**config.mk**
```make
export PLATFORM = asap7
export DESIGN_NAME = ula_seq
export DESIGN_NICKNAME = d
export VERILOG_FILES = /design/src/rtl/ula_seq.sv
export SDC_FILE = /design/constraint.sdc
export NUM_CORES = 1
export LEC_CHECK = 0
export BUFFER_PORTS_ARGS = -buffer_cell BUFx2_ASAP7_75t_R
export CORE_ASPECT_RATIO = 1.1
export CORE_MARGIN = 1
export CORE_UTILIZATION = 40
export CORNER = TC
export CTS_CLUSTER_DIAMETER = 50
export DETAILED_ROUTE_END_ITERATION = 10
export GPL_TIMING_DRIVEN = 0
export PLACE_DENSITY = 0.65
export SLEW_MARGIN = 20
export SYNTH_ARGS = -nofsm -noshare
export SYNTH_HDL_FRONTEND = slang
export SYNTH_SLANG_ARGS = --single-unit
```
**constraint.sdc**
```tcl
# times in ps, capacitances in fF
create_clock -name Clk -period 420 [get_ports Clk]
set_clock_uncertainty 15 [all_clocks]
set_input_delay 84 -clock Clk [delete_from_list [all_inputs] [get_ports Clk]]
set_output_delay 84 -clock Clk [all_outputs]
set_load 0.5 [all_outputs]
```
**src/rtl/ula_seq.sv**
```systemverilog
// Sequential command initiator for the p_ula ALU: registers operands, captures the ALU result and drives ACC.
// Define ULA_SEQ_STATS_EN to add the saturating Op_count/Carry_count statistics outputs.
module ula_seq #(
    parameter int               WIDTH    = 6,
    parameter logic [WIDTH-1:0] ACC_INIT = '0
) (
    input  logic             Clk,
    input  logic             Reset_n,
    input  logic             Cmd_valid,
    output logic             Cmd_ready,
    input  logic             Cmd_Modo,
    input  logic [2:0]       Cmd_Operacao,
    input  logic [WIDTH-1:0] Cmd_Operando,
    input  logic             Cmd_Fonte,
    input  logic             Cmd_Grava,
    input  logic             Acc_clr,
    output logic [WIDTH-1:0] ula_A,
    output logic [WIDTH-1:0] ula_B,
    output logic             ula_Modo,
    output logic [2:0]       ula_Operacao,
    output logic             ula_Reset,
    input  logic [WIDTH-1:0] ula_O,
    input  logic             ula_Carry_out,
    input  logic             ula_Zero,
    output logic             Rsp_valid,
    input  logic             Rsp_ready,
    output logic [WIDTH-1:0] Rsp_O,
    output logic             Rsp_Carry,
    output logic             Rsp_Zero,
    output logic [WIDTH-1:0] Acc
`ifdef ULA_SEQ_STATS_EN
    ,
    output logic [15:0]      Op_count,
    output logic [15:0]      Carry_count
`endif
);

    typedef enum logic [1:0] {IDLE, ISSUE, RESP} state_t;

    state_t           state_q, state_d;
    logic [WIDTH-1:0] acc_q, acc_d;
    logic [WIDTH-1:0] a_q, a_d;
    logic [WIDTH-1:0] b_q, b_d;
    logic             modo_q, modo_d;
    logic [2:0]       op_q, op_d;
    logic             grava_q, grava_d;
    logic [WIDTH-1:0] rspO_q, rspO_d;
    logic             rspC_q, rspC_d;
    logic             rspZ_q, rspZ_d;
    logic             cmdHs;
    logic             rspHs;

    always_ff @(posedge Clk or negedge Reset_n) begin
        if (!Reset_n) begin
            state_q <= IDLE;
            acc_q   <= ACC_INIT;
            a_q     <= '0;
            b_q     <= '0;
            modo_q  <= 1'b0;
            op_q    <= 3'b000;
            grava_q <= 1'b0;
            rspO_q  <= '0;
            rspC_q  <= 1'b0;
            rspZ_q  <= 1'b0;
        end else begin
            state_q <= state_d;
            acc_q   <= acc_d;
            a_q     <= a_d;
            b_q     <= b_d;
            modo_q  <= modo_d;
            op_q    <= op_d;
            grava_q <= grava_d;
            rspO_q  <= rspO_d;
            rspC_q  <= rspC_d;
            rspZ_q  <= rspZ_d;
        end
    end

    assign cmdHs = Cmd_valid && (state_q == IDLE);
    assign rspHs = (state_q == RESP) && Rsp_ready;

    always_comb begin
        state_d = state_q;
        acc_d   = acc_q;
        a_d     = a_q;
        b_d     = b_q;
        modo_d  = modo_q;
        op_d    = op_q;
        grava_d = grava_q;
        rspO_d  = rspO_q;
        rspC_d  = rspC_q;
        rspZ_d  = rspZ_q;
        case (state_q)
            IDLE: begin
                if (cmdHs) begin
                    modo_d  = Cmd_Modo;
                    op_d    = Cmd_Operacao;
                    grava_d = Cmd_Grava;
                    a_d     = Cmd_Fonte ? Cmd_Operando : acc_q;
                    b_d     = Cmd_Fonte ? acc_q : Cmd_Operando;
                    state_d = ISSUE;
                end
            end
            ISSUE: begin
                rspO_d  = ula_O;
                rspC_d  = ula_Carry_out;
                rspZ_d  = ula_Zero;
                if (grava_q) begin
                    acc_d = ula_O;
                end
                state_d = RESP;
            end
            RESP: begin
                if (rspHs) begin
                    state_d = IDLE;
                end
            end
            default: state_d = IDLE;
        endcase
        // A clear overrides any result write landing on the same edge.
        if (Acc_clr) begin
            acc_d = ACC_INIT;
        end
    end

    assign Cmd_ready    = Reset_n && (state_q == IDLE);
    assign ula_Reset    = (state_q != ISSUE);
    assign Rsp_valid    = (state_q == RESP);
    assign ula_A        = a_q;
    assign ula_B        = b_q;
    assign ula_Modo     = modo_q;
    assign ula_Operacao = op_q;
    assign Rsp_O        = rspO_q;
    assign Rsp_Carry    = rspC_q;
    assign Rsp_Zero     = rspZ_q;
    assign Acc          = acc_q;

`ifdef ULA_SEQ_STATS_EN
    logic [15:0] opCnt_q, carryCnt_q;

    always_ff @(posedge Clk or negedge Reset_n) begin
        if (!Reset_n) begin
            opCnt_q    <= 16'h0000;
            carryCnt_q <= 16'h0000;
        end else if (rspHs) begin
            if (opCnt_q != 16'hFFFF) begin
                opCnt_q <= opCnt_q + 16'h0001;
            end
            if (rspC_q && (carryCnt_q != 16'hFFFF)) begin
                carryCnt_q <= carryCnt_q + 16'h0001;
            end
        end
    end

    assign Op_count    = opCnt_q;
    assign Carry_count = carryCnt_q;
`endif

endmodule

```
======== After elaboration in Yosys (flattened, before gate mapping) ========
Index checks and enable logic that the tools add are counted.
word-level totals
  output and inout port bits .............. 33
  input port bits ......................... 25
  bits in registers ....................... 33
operators by class
  multiplexer cells ....................... 8
  eq/ne operators ......................... 5
  reductions and logical operators ........ 9
operators by type and width
  kind                                                              count
  6-bit two-way mux                                                 5
  2-bit one-hot mux with 3 select lines                             1
  2-bit AND reduction                                               3
  2-bit two-way mux                                                 2
  2-bit by 1-bit != test with 1-bit output (second input constant)  2
  2-bit nonzero test                                                2
  1-bit logical AND                                                 3
  2-bit by 1-bit == test with 1-bit output (second input constant)  1
  2-bit == test (second input constant)                             1
  2-bit zero test                                                   1
  2-bit != test (second input constant)                             1

======== Logic depth before layout (Yosys ltp) ========
Gate-level depths: netlist (run 1).
  word-level depth ........................ 4
  gate-level depth with buffers ........... 6
  gate-level depth less buffers ........... 4

======== Least setup slack after synthesis (run 1) ========
Ideal clock, no wire load.
  kind .................................... reg-to-output
  from .................................... register state_q[0]
  to ...................................... output port ula_Reset
  required time ........................... 321.0 ps
  slack ................................... 182.6 ps
  data arrival time ....................... 138.4 ps
  cell stages (with the launch flop) ...... 5
  cell sequence ........................... DFFASRHQNx1 > BUFx6f > INVx1 > BUFx3 > NAND2x2
on the way
  word-level cells in the longest chain between the ends .. 1
RTL lines
  item                                      line  source
  start, declared                           40    state_t state_q, state_d;
  start signal, assigned                    66    state_q <= state_d;
  2-bit by 1-bit != test with 1-bit output  127   assign ula_Reset = (state_q != ISSUE);
  end, declared                             21    output logic ula_Reset,
Every way passes these cells.

======== Worst setup path after layout (run 1) ========
Same ends and word-level chain as after synthesis.

==> impl_metrics.toml, run 1 <==
[run_status]
status = "completed"

[global_route]
grt_max_degree = 35
grt_pass1_vias = 1782
grt_overflow_total = 0
grt_first_pass_wirelength_um = 800
grt_usage_pct = 6.40

[setup_path]
startpoint = "state_q[0]"
arrival_ps = 232
r2r_slack_ps = 191
criticalPathCategory = "reg2out"
required_ps = 321
cp-start-kind = "flop"
critical_path.endpoint = "ula_Reset"
ff2ff_path_depth = 5
r2r_end = "ula_A[2]"
path_max_fanout = 10
reg2reg_from = "state_q[1]"
endpoint_kind = "primary output"

[logic_synthesis]
synth-seq-cells = 33
yosys_warnings = 1
synth_top_area_share_pct = 50.4
synth_area_leaders = "DFFASRHQNx1 50%, INVx1 6.9%, AO21x1 5.6%, NAND2x1 4.6%, OR2x2 4.2%"
seq_area_frac_synth_pct = 50.4
netlist_area_um2 = 24.8
syn_area_per_cell_um2 = 0.140
synthDistinctLibCells = 24
synth_top_area_cell = "DFFASRHQNx1"
synthCells = 177

[detailed_routing]
drtIter0Drc = 44
drt-total-wl_um = 494
viasPerCell = 5.39
m4_length_um = 59
vias = 1801
route.detailed.drc = 0
first_pass_iters = 2
m3_length_um = 235
wl_m2_um = 178
ant_nets = 0
post_drt_wl_per_cell_um = 1.48

[timing]
fin_crit_ps = 331
hold_violations = 0
final.setup.tns_ps = 0
grt_setup_unrepaired = "false"
clock.fmax_ghz = 3.02
fin_crit_sh_pct = 78.8
drv_slew = 0
relSlewSlack_pct = 53.7
final-setup-viol-count = 0
tightest_slew_ps = 148

[clocking]
path_clk_slew_ps = 32
cts-root-buf = "BUFx2"
clk_latency_ps = 52
clockBufferDepth = 2
h-tree-depth = 2
cts_resized = 0
cts_buffers = 5
tritoncts = "built"
clock-sinks = 33
cts.repair_timing.setup_buffer_count = 0
postCtsHoldBufs = 0

[place]
io_buffers = 57
placed_cells = 326
dpl-instance-area_um2 = 32.1
place_hpwl_um = 386
place.gp.congestion = 0.528

[run]
cap_violations = 0

[floorplan]
die-area_um2 = 97.6
dieWidth_um = 9.51
start_util_pct = 41.1
die_y_um = 10.3
core_um2 = 60.4
num_io_pins = 58
fp-row-count = 30

[final_layout]
final_cells = 334
antennaDiodeCount = 0
syn_to_final_growth_pct = 32.8
multi_input_area_um2 = 9.40
nNetsFinal = 298
fin_util_pct = 54.6
drive_gt1_share_pct = 40.5
fillers = 374
finalInstanceArea_um2 = 33.0
ff_latch_area_um2 = 12.5

[min_path]
hp-class = "in2reg"

[power]
p_per_area_nw_per_um2 = 12800
ir_drop_v = 0.00190
leakage_nw = 22.7
[kinds of logic (layout without fill, tap and decap cells)]
group,count (synthesis),count (layout),share of synthesized area [%]
simple gates,50,50,20.1
buf+inv,50,115,11.6
compound gates,43,43,17.8
flops,33,33,50.4
other cells,1,33,0.176
[report_power, final]
part / switching (mW) / total, mW / internal, mW
Combinational: 0.0895 / 0.192 / 0.102
Clock: 0.0316 / 0.0658 / 0.0343
Sequential: 0.0201 / 0.164 / 0.144
[worst min path at each step]
stage                    from    endpoint  slack [ps]  cells past startpoint
finish              Rsp_ready  state_q[1]          32                      3
global route        Rsp_ready  state_q[1]          28                      3
CTS                 Rsp_ready  state_q[1]          29                      3
detailed placement   ula_A[0]    ula_A[0]          43                      1
global placement     ula_A[4]    ula_A[4]          43                      1
floorplan            ula_A[4]    ula_A[4]          41                      1
[area by class of cell]
cell class	count	share of cell area (%)
Multi-Input combinational cell	93	28.5
Sequential cell	33	37.9
Timing Repair Buffer	57	12.6
Tap cell	60	5.31
Clock buffer	8	2.56
Inverter	40	5.48
Buffer	10	3.23
Tie cell	33	4.38
[registers in the layout, summed over array words and instances (netlist names)]
name,flops
grava_q,1
Rsp_Carry,1
ula_Operacao,3
Rsp_Zero,1
Rsp_O,6
ula_A,6
ula_B,6
state_q,2
Acc,6
ula_Modo,1
[through the flow]
stage          power [mW]  hold slack (ps)  setup slack (ps)
3_3_place_gp        0.360             42.8               104
2_1_floorplan       0.296             41.0               183
3_5_place_dp        0.361             43.4               102
4_1_cts             0.426             29.2              87.9
5_1_grt             0.440             28.5              77.4
6_report            0.421             32.1              89.0
[placed cells by master (no fill, tap or decap), types with 2 or more instances in the layout]
master,Yosys,routed
AND2x2,3,3
AND2x4,3,3
AND3x1,10,10
AO21x1,16,16
AO21x2,3,3
AOI21x1,6,6
BUFx10,0,2
BUFx2,5,68
BUFx3,2,2
DFFASRHQNx1,33,33
INVx1,39,39
NAND2x1,13,13
OA211x2,6,6
OA21x2,6,6
OAI21x1,6,6
OR2x2,12,12
OR5x1,6,6
TIEHIx1,1,33
[worst max-delay path, cell delays in order (launching register included)]
cell and delay [ps]:
DFFASRHQNx1 64, BUFx6f 26, INVx1 13, BUFx3 28, NAND2x2 23, BUFx2 26
[synth_stat cells (all sizes together)]
library cell,instances
INV,40
DFFASRHQN,33
AO21,19
NAND2,14
OR2,12
AND3,10
BUF,10
AND2,6
AOI21,6
OA211,6
OA21,6
OAI21,6
OR5,6
NAND3,1
OR3,1
TIEHI,1
[routing by layer]
metal / GRT usage (%) / vias to the layer above / part of all wire (%)
M1: - / 716 / -
M2: 12.7 / 963 / 36
M3: 12.5 / 96 / 48
M4: 4.08 / 26 / 12
M5: 2.33 / 0 / 4.0
M6: 0 / 0 / 0
M7: 0 / - / 0
Power figures use the tool's default switching activity.
==> run 2, diff against run 1 <==
--- a/config.mk
+++ b/config.mk
@@ -5,6 +5,7 @@
 export SDC_FILE = /design/constraint.sdc
 export NUM_CORES = 1
 export LEC_CHECK = 0
+export ABC_AREA = 1
 export BUFFER_PORTS_ARGS = -buffer_cell BUFx2_ASAP7_75t_R
 export CORE_ASPECT_RATIO = 1.1
 export CORE_MARGIN = 1
@@ -13,7 +14,6 @@
 export CTS_CLUSTER_DIAMETER = 50
 export DETAILED_ROUTE_END_ITERATION = 10
 export GPL_TIMING_DRIVEN = 0
-export PLACE_DENSITY = 0.65
 export SLEW_MARGIN = 20
 export SYNTH_ARGS = -nofsm -noshare
 export SYNTH_HDL_FRONTEND = slang
==> constraint.sdc (replaced) <==
# times in ps, capacitances in fF
create_clock -name Clk -period 320 [get_ports Clk]
set_clock_uncertainty 15 [all_clocks]
set_input_delay 64 -clock Clk [delete_from_list [all_inputs] [get_ports Clk]]
set_output_delay 64 -clock Clk [all_outputs]
set_load 0.5 [all_outputs]
==> run 2 against run 1 <==
- final cell count up 0.90%
- die area up 4.7%
- global-route usage down 0.44 points
- worst hold slack worse by 23 ps
- critical path depth down 2
- largest power group unchanged
- register-to-register slack worse by 110 ps
- sequential share of layout area down 1.5 points
- total power up 34%
- wire length down 6.9%
- largest cell class unchanged
- highest routed layer unchanged
- utilization down 1.1 points
- area after synthesis up 5.9%
- sequential power up 30%
==> impl_metrics.toml, run 2 <==
[logic_synthesis]
yosys_warnings = 1
postSynth.asyncResetShare_pct = 100
synth_most_common_cell = "OAI21x1"
synth_top_area_share_pct = 47.6
yosys-top-cells-count = "36 x OAI21x1, 35 x INVx1, 33 x DFFASRHQNx1"
netlist_area_um2 = 26.3
synthFlopType = "DFFASRHQNx1"
synth_area_leaders = "DFFASRHQNx1 48%, OAI21x1 16%, INVx1 5.8%, NOR2x1 5.3%, AO21x1 5.0%"
syn_area_per_cell_um2 = 0.146
synthCells = 180
synth-seq-cells = 33
seq_area_frac_synth_pct = 47.6
synth_top_area_cell = "DFFASRHQNx1"
synthDistinctLibCells = 21

[floorplan]
core_um2 = 64.2
num_io_pins = 58
start_util_pct = 41.0
fp-row-count = 31
die_y_um = 10.5
dieWidth_um = 9.73
die-area_um2 = 102

[power]
ir_drop_v = 0.00248
p_per_area_nw_per_um2 = 16400
leakage_nw = 22.4
seqPwrFrac_pct = 37.6
internal_power_uw = 348
combPwrFrac_pct = 47.1
clockPowerShare_pct = 15.3
total_power_uw = 565
swShare_pct = 38.4
p_sw_uw = 217

[clocking]
tritoncts = "built"
postCtsHoldBufs = 0
clockBufferDepth = 2
clk_latency_ps = 52
path_clk_slew_ps = 33
cts_resized = 0
h-tree-depth = 2
cts_buffers = 5
cts-root-buf = "BUFx2"
cts.repair_timing.setup_buffer_count = 0
clock-sinks = 33

[global_route]
grt_first_pass_wirelength_um = 782
grt_pass1_vias = 1759
grt_overflow_total = 0
grt_max_degree = 35
grt_usage_pct = 5.96

[place]
placed_cells = 329
place.gp.congestion = 0.507
io_buffers = 55
place_hpwl_um = 368

[timing]
final.setup.tns_ps = 0
hold_violations = 0
fin_crit_ps = 301
final-setup-viol-count = 0
grt_setup_unrepaired = "false"
clock.fmax_ghz = 3.33
drv_slew = 0
relSlewSlack_pct = 52.0
fin_crit_sh_pct = 93.9
tightest_slew_ps = 154

[detailed_routing]
vias = 1789
drtIter0Drc = 13
viasPerCell = 5.31
post_drt_wl_per_cell_um = 1.36
m3_length_um = 213
route.detailed.drc = 0
drt-total-wl_um = 460
ant_nets = 0
wl_m2_um = 173
first_pass_iters = 2
m4_length_um = 42

[setup_path]
endpoint_kind = "primary output"
required_ps = 241
cp-start-kind = "flop"
r2r_end = "ula_A[1]"
reg2reg_from = "state_q[1]"
critPathMaxStageDelay_ps = 85
cp_cell_sequence = "INVx1, NAND2x2, BUFx2"
arrival_ps = 222
crit_slowest_cell = "DFFASRHQNx1"
r2r_slack_ps = 77
path_max_fanout = 5
criticalPathCategory = "reg2out"
ff2ff_path_depth = 4

[min_path]
min_to = "Acc[5]"
whs_path_depth = 2
hp-class = "in2reg"
holdCritStartpoint = "Acc_clr"

[run]
cap_violations = 0

[final_layout]
mostFrequentLayoutCells = "65 x BUFx2, 36 x OAI21x1, 35 x INVx1"
syn_to_final_growth_pct = 30.7
antennaDiodeCount = 0
drive_gt1_share_pct = 32.7
mostFrequentLayoutCell = "BUFx2"
final_cells = 337
nNetsFinal = 299

[run_status]
status = "completed"
## run 2: cell types whose count changed after synthesis, sizes merged, moves of 3 or more
| cell | previous run | this run |
|---|---|---|
| AO21 | 19 | 15 |
| AOI21 | 6 | 3 |
| AND2 | 6 | 0 |
| NAND3 | 1 | 6 |
| AND3 | 10 | 1 |
| OR5 | 6 | 0 |
| INV | 40 | 37 |
| OR2 | 12 | 0 |
| OA211 | 6 | 0 |
| OAI21 | 6 | 36 |
| NOR2 | 0 | 18 |
## run 2: critical path: cells and delay by family (launching register included)
family        cells  cell delay (ps)
flops             1               85
buf+inv           2               57
simple gates      1               26
## run 2: cells by family (layout without fill, tap and decap cells)
group | count (synthesis) | after routing | synth area share [%]
simple gates | 38 | 38 | 16.1
compound gates | 60 | 60 | 24.6
flops | 33 | 33 | 47.6
other cells | 1 | 33 | 0.166
buf+inv | 48 | 111 | 11.6
## run 2: layer usage
| layer | vias to the layer above | global-route usage, % | part of all wire [%] |
|---|---|---|---|
| M5 | 0 | 2.99 | 6.7 |
| M6 | 0 | 0 | 0 |
| M7 | - | 0 | 0 |
| M1 | 712 | - | - |
| M3 | 88 | 11.2 | 46 |
| M4 | 34 | 3.20 | 9.1 |
| M2 | 955 | 12.0 | 38 |
## run 2: through the flow
step	utilization, %	setup WS, ps	hold slack, ps	cell area, um^2
detailed placement	52.2	41.0	42.0	33.5
floorplan	-	94.6	27.8	27.7
finish	53.5	19.5	9.35	34.4
global placement	52.2	42.7	41.4	33.5
CTS	53.5	18.6	7.90	34.4
global route	53.5	9.19	5.77	34.4
## run 2: power by group through the flow
stage	Clock, mW	Combinational, mW	Sequential, mW
2_1_floorplan	0	0.191	0.213
3_3_place_gp	0	0.268	0.217
3_5_place_dp	0	0.269	0.217
4_1_cts	0.0878	0.270	0.213
5_1_grt	0.0915	0.283	0.216
6_report	0.0863	0.266	0.213
## run 2: worst max-delay path by stage
stage	start	to	slack [ps]	cells after the start
floorplan	state_q[1]	ula_A[0]	95	4
global placement	Reset_n	Cmd_ready	43	3
detailed placement	Reset_n	Cmd_ready	41	3
CTS	state_q[0]	ula_Reset	19	3
global route	state_q[0]	ula_Reset	9	3
finish	state_q[0]	ula_Reset	19	3
## run 2: cell type report
cell class	instances	area, um^2
Fill cell	392	29.8
Sequential cell	33	12.5
Multi-Input combinational cell	98	10.7
Timing Repair Buffer	55	4.01
Tap cell	62	1.81
Inverter	37	1.66
Tie cell	33	1.44
Buffer	11	1.39
Clock buffer	8	0.846
==> run 3, diff against run 2 <==
--- a/config.mk
+++ b/config.mk
@@ -9,11 +9,12 @@
 export BUFFER_PORTS_ARGS = -buffer_cell BUFx2_ASAP7_75t_R
 export CORE_ASPECT_RATIO = 1.1
 export CORE_MARGIN = 1
-export CORE_UTILIZATION = 40
+export CORE_UTILIZATION = 50
 export CORNER = TC
 export CTS_CLUSTER_DIAMETER = 50
 export DETAILED_ROUTE_END_ITERATION = 10
 export GPL_TIMING_DRIVEN = 0
+export PLACE_DENSITY = 0.78
 export SLEW_MARGIN = 20
 export SYNTH_ARGS = -nofsm -noshare
 export SYNTH_HDL_FRONTEND = slang
==> run 3 against run 2 <==
- count of clock-buffer cells in the layout stayed put
- total power decreased by 0.25%
- global-route usage increased by 1.1 points
- via count decreased by 0.67%
- combinational power barely moved
- first-iteration DRC count is 38% lower
- register-to-register slack improved by 2 ps
- clock power shrank 0.7%
- critical path depth stayed put
- final cell count shrank 2.4%
- final area down 0.68%
==> impl_metrics.toml, run 3 (synthesis gave the netlist of run 2 again) <==
[clocking]
clockBufferDepth = 2
tritoncts = "built"
cts_resized = 0
path_clk_slew_ps = 32
clock-sinks = 33
cts_buffers = 5
postCtsHoldBufs = 0
h-tree-depth = 2
cts-root-buf = "BUFx2"
clk_latency_ps = 52
cts.repair_timing.setup_buffer_count = 0

[floorplan]
die-area_um2 = 85.6
num_io_pins = 58
fp-row-count = 27
core_um2 = 50.0
die_y_um = 9.61
dieWidth_um = 8.92
start_util_pct = 52.6

[power]
swShare_pct = 38.3
seqPwrFrac_pct = 37.8
ir_drop_v = 0.00305
p_per_area_nw_per_um2 = 16500
total_power_uw = 563
leakage_nw = 22.4
p_sw_uw = 215
internal_power_uw = 348
combPwrFrac_pct = 47.0
clockPowerShare_pct = 15.2

[timing]
hold_violations = 0
final-setup-viol-count = 0
fin_crit_ps = 300
fin_crit_sh_pct = 93.9
tightest_slew_ps = 148
setup_slack_ps = 19.6
holdWs_ps = 9.04
relSlewSlack_pct = 53.7
final.setup.tns_ps = 0
grt_setup_unrepaired = "false"
drv_slew = 0
clock.fmax_ghz = 3.33

[min_path]
hp-class = "in2reg"
whs_path_depth = 2
min_to = "Acc[5]"
holdCritStartpoint = "Acc_clr"

[detailed_routing]
drtIter0Drc = 8
m4_length_um = 47
ant_nets = 0
viasPerCell = 5.40
wl_m2_um = 154
vias = 1777
post_drt_wl_per_cell_um = 1.33
first_pass_iters = 2
m3_length_um = 203
drt-total-wl_um = 437
route.detailed.drc = 0

[setup_path]
reg2reg_from = "state_q[1]"
criticalPathCategory = "reg2out"
path_max_fanout = 5
cp-start-kind = "flop"
arrival_ps = 221
ff2ff_path_depth = 4
endpoint_kind = "primary output"
startpoint = "state_q[0]"
required_ps = 241
r2r_slack_ps = 79
r2r_end = "ula_B[2]"

[place]
io_buffers = 55
place_hpwl_um = 354
dp_slack_ps = 43.7
place.gp.congestion = 0.505
dpl-instance-area_um2 = 33.3
placed_cells = 321

[final_layout]
finalInstanceArea_um2 = 34.1
final_cells = 329
fin_util_pct = 68.3
drive_gt1_share_pct = 32.7
syn_to_final_growth_pct = 29.8
nNetsFinal = 299
antennaDiodeCount = 0
mostFrequentLayoutCell = "BUFx2"
mostFrequentLayoutCells = "65 x BUFx2, 36 x OAI21x1, 35 x INVx1"

[global_route]
grt_first_pass_wirelength_um = 746
grt_pass1_vias = 1755
grt_usage_pct = 7.03
grt_overflow_total = 0
grt_max_degree = 35

[run_status]
status = "completed"

[run]
cap_violations = 0
run 3: final cells by class:
type / instances / area, um^2
Sequential cell: 33 / 12.5
Clock buffer: 8 / 0.846
Fill cell: 297 / 15.9
Buffer: 11 / 1.39
Multi-Input combinational cell: 98 / 10.7
Tap cell: 54 / 1.57
Inverter: 37 / 1.66
Timing Repair Buffer: 55 / 4.01
Tie cell: 33 / 1.44
run 3: metal layers:
metal  part of all wire, %  GRT usage, %
M6                       0             0
M4                      11          3.92
M3                      46          13.3
M2                      35          13.8
M5                     7.1          3.80
M7                       0             0
run 3: worst max path at each step:
stage | slack, ps | end
6_report | 20 | ula_Reset
5_1_grt | 11 | ula_Reset
4_1_cts | 17 | ula_Reset
3_5_place_dp | 44 | Cmd_ready
3_3_place_gp | 45 | Cmd_ready
2_1_floorplan | 95 | ula_A[0]
run 3: worst max-delay path, cell delays in order (launching register included):
cell and delay, ps:
DFFASRHQNx1 85, INVx1 31, NAND2x2 26, BUFx2 26
run 3: power by group through the flow:
stage	logic (mW)	clock network (mW)	registers, mW
global route	0.283	0.0892	0.216
global placement	0.266	0	0.216
CTS	0.269	0.0866	0.213
floorplan	0.191	0	0.213
finish	0.265	0.0857	0.213
detailed placement	0.269	0	0.216
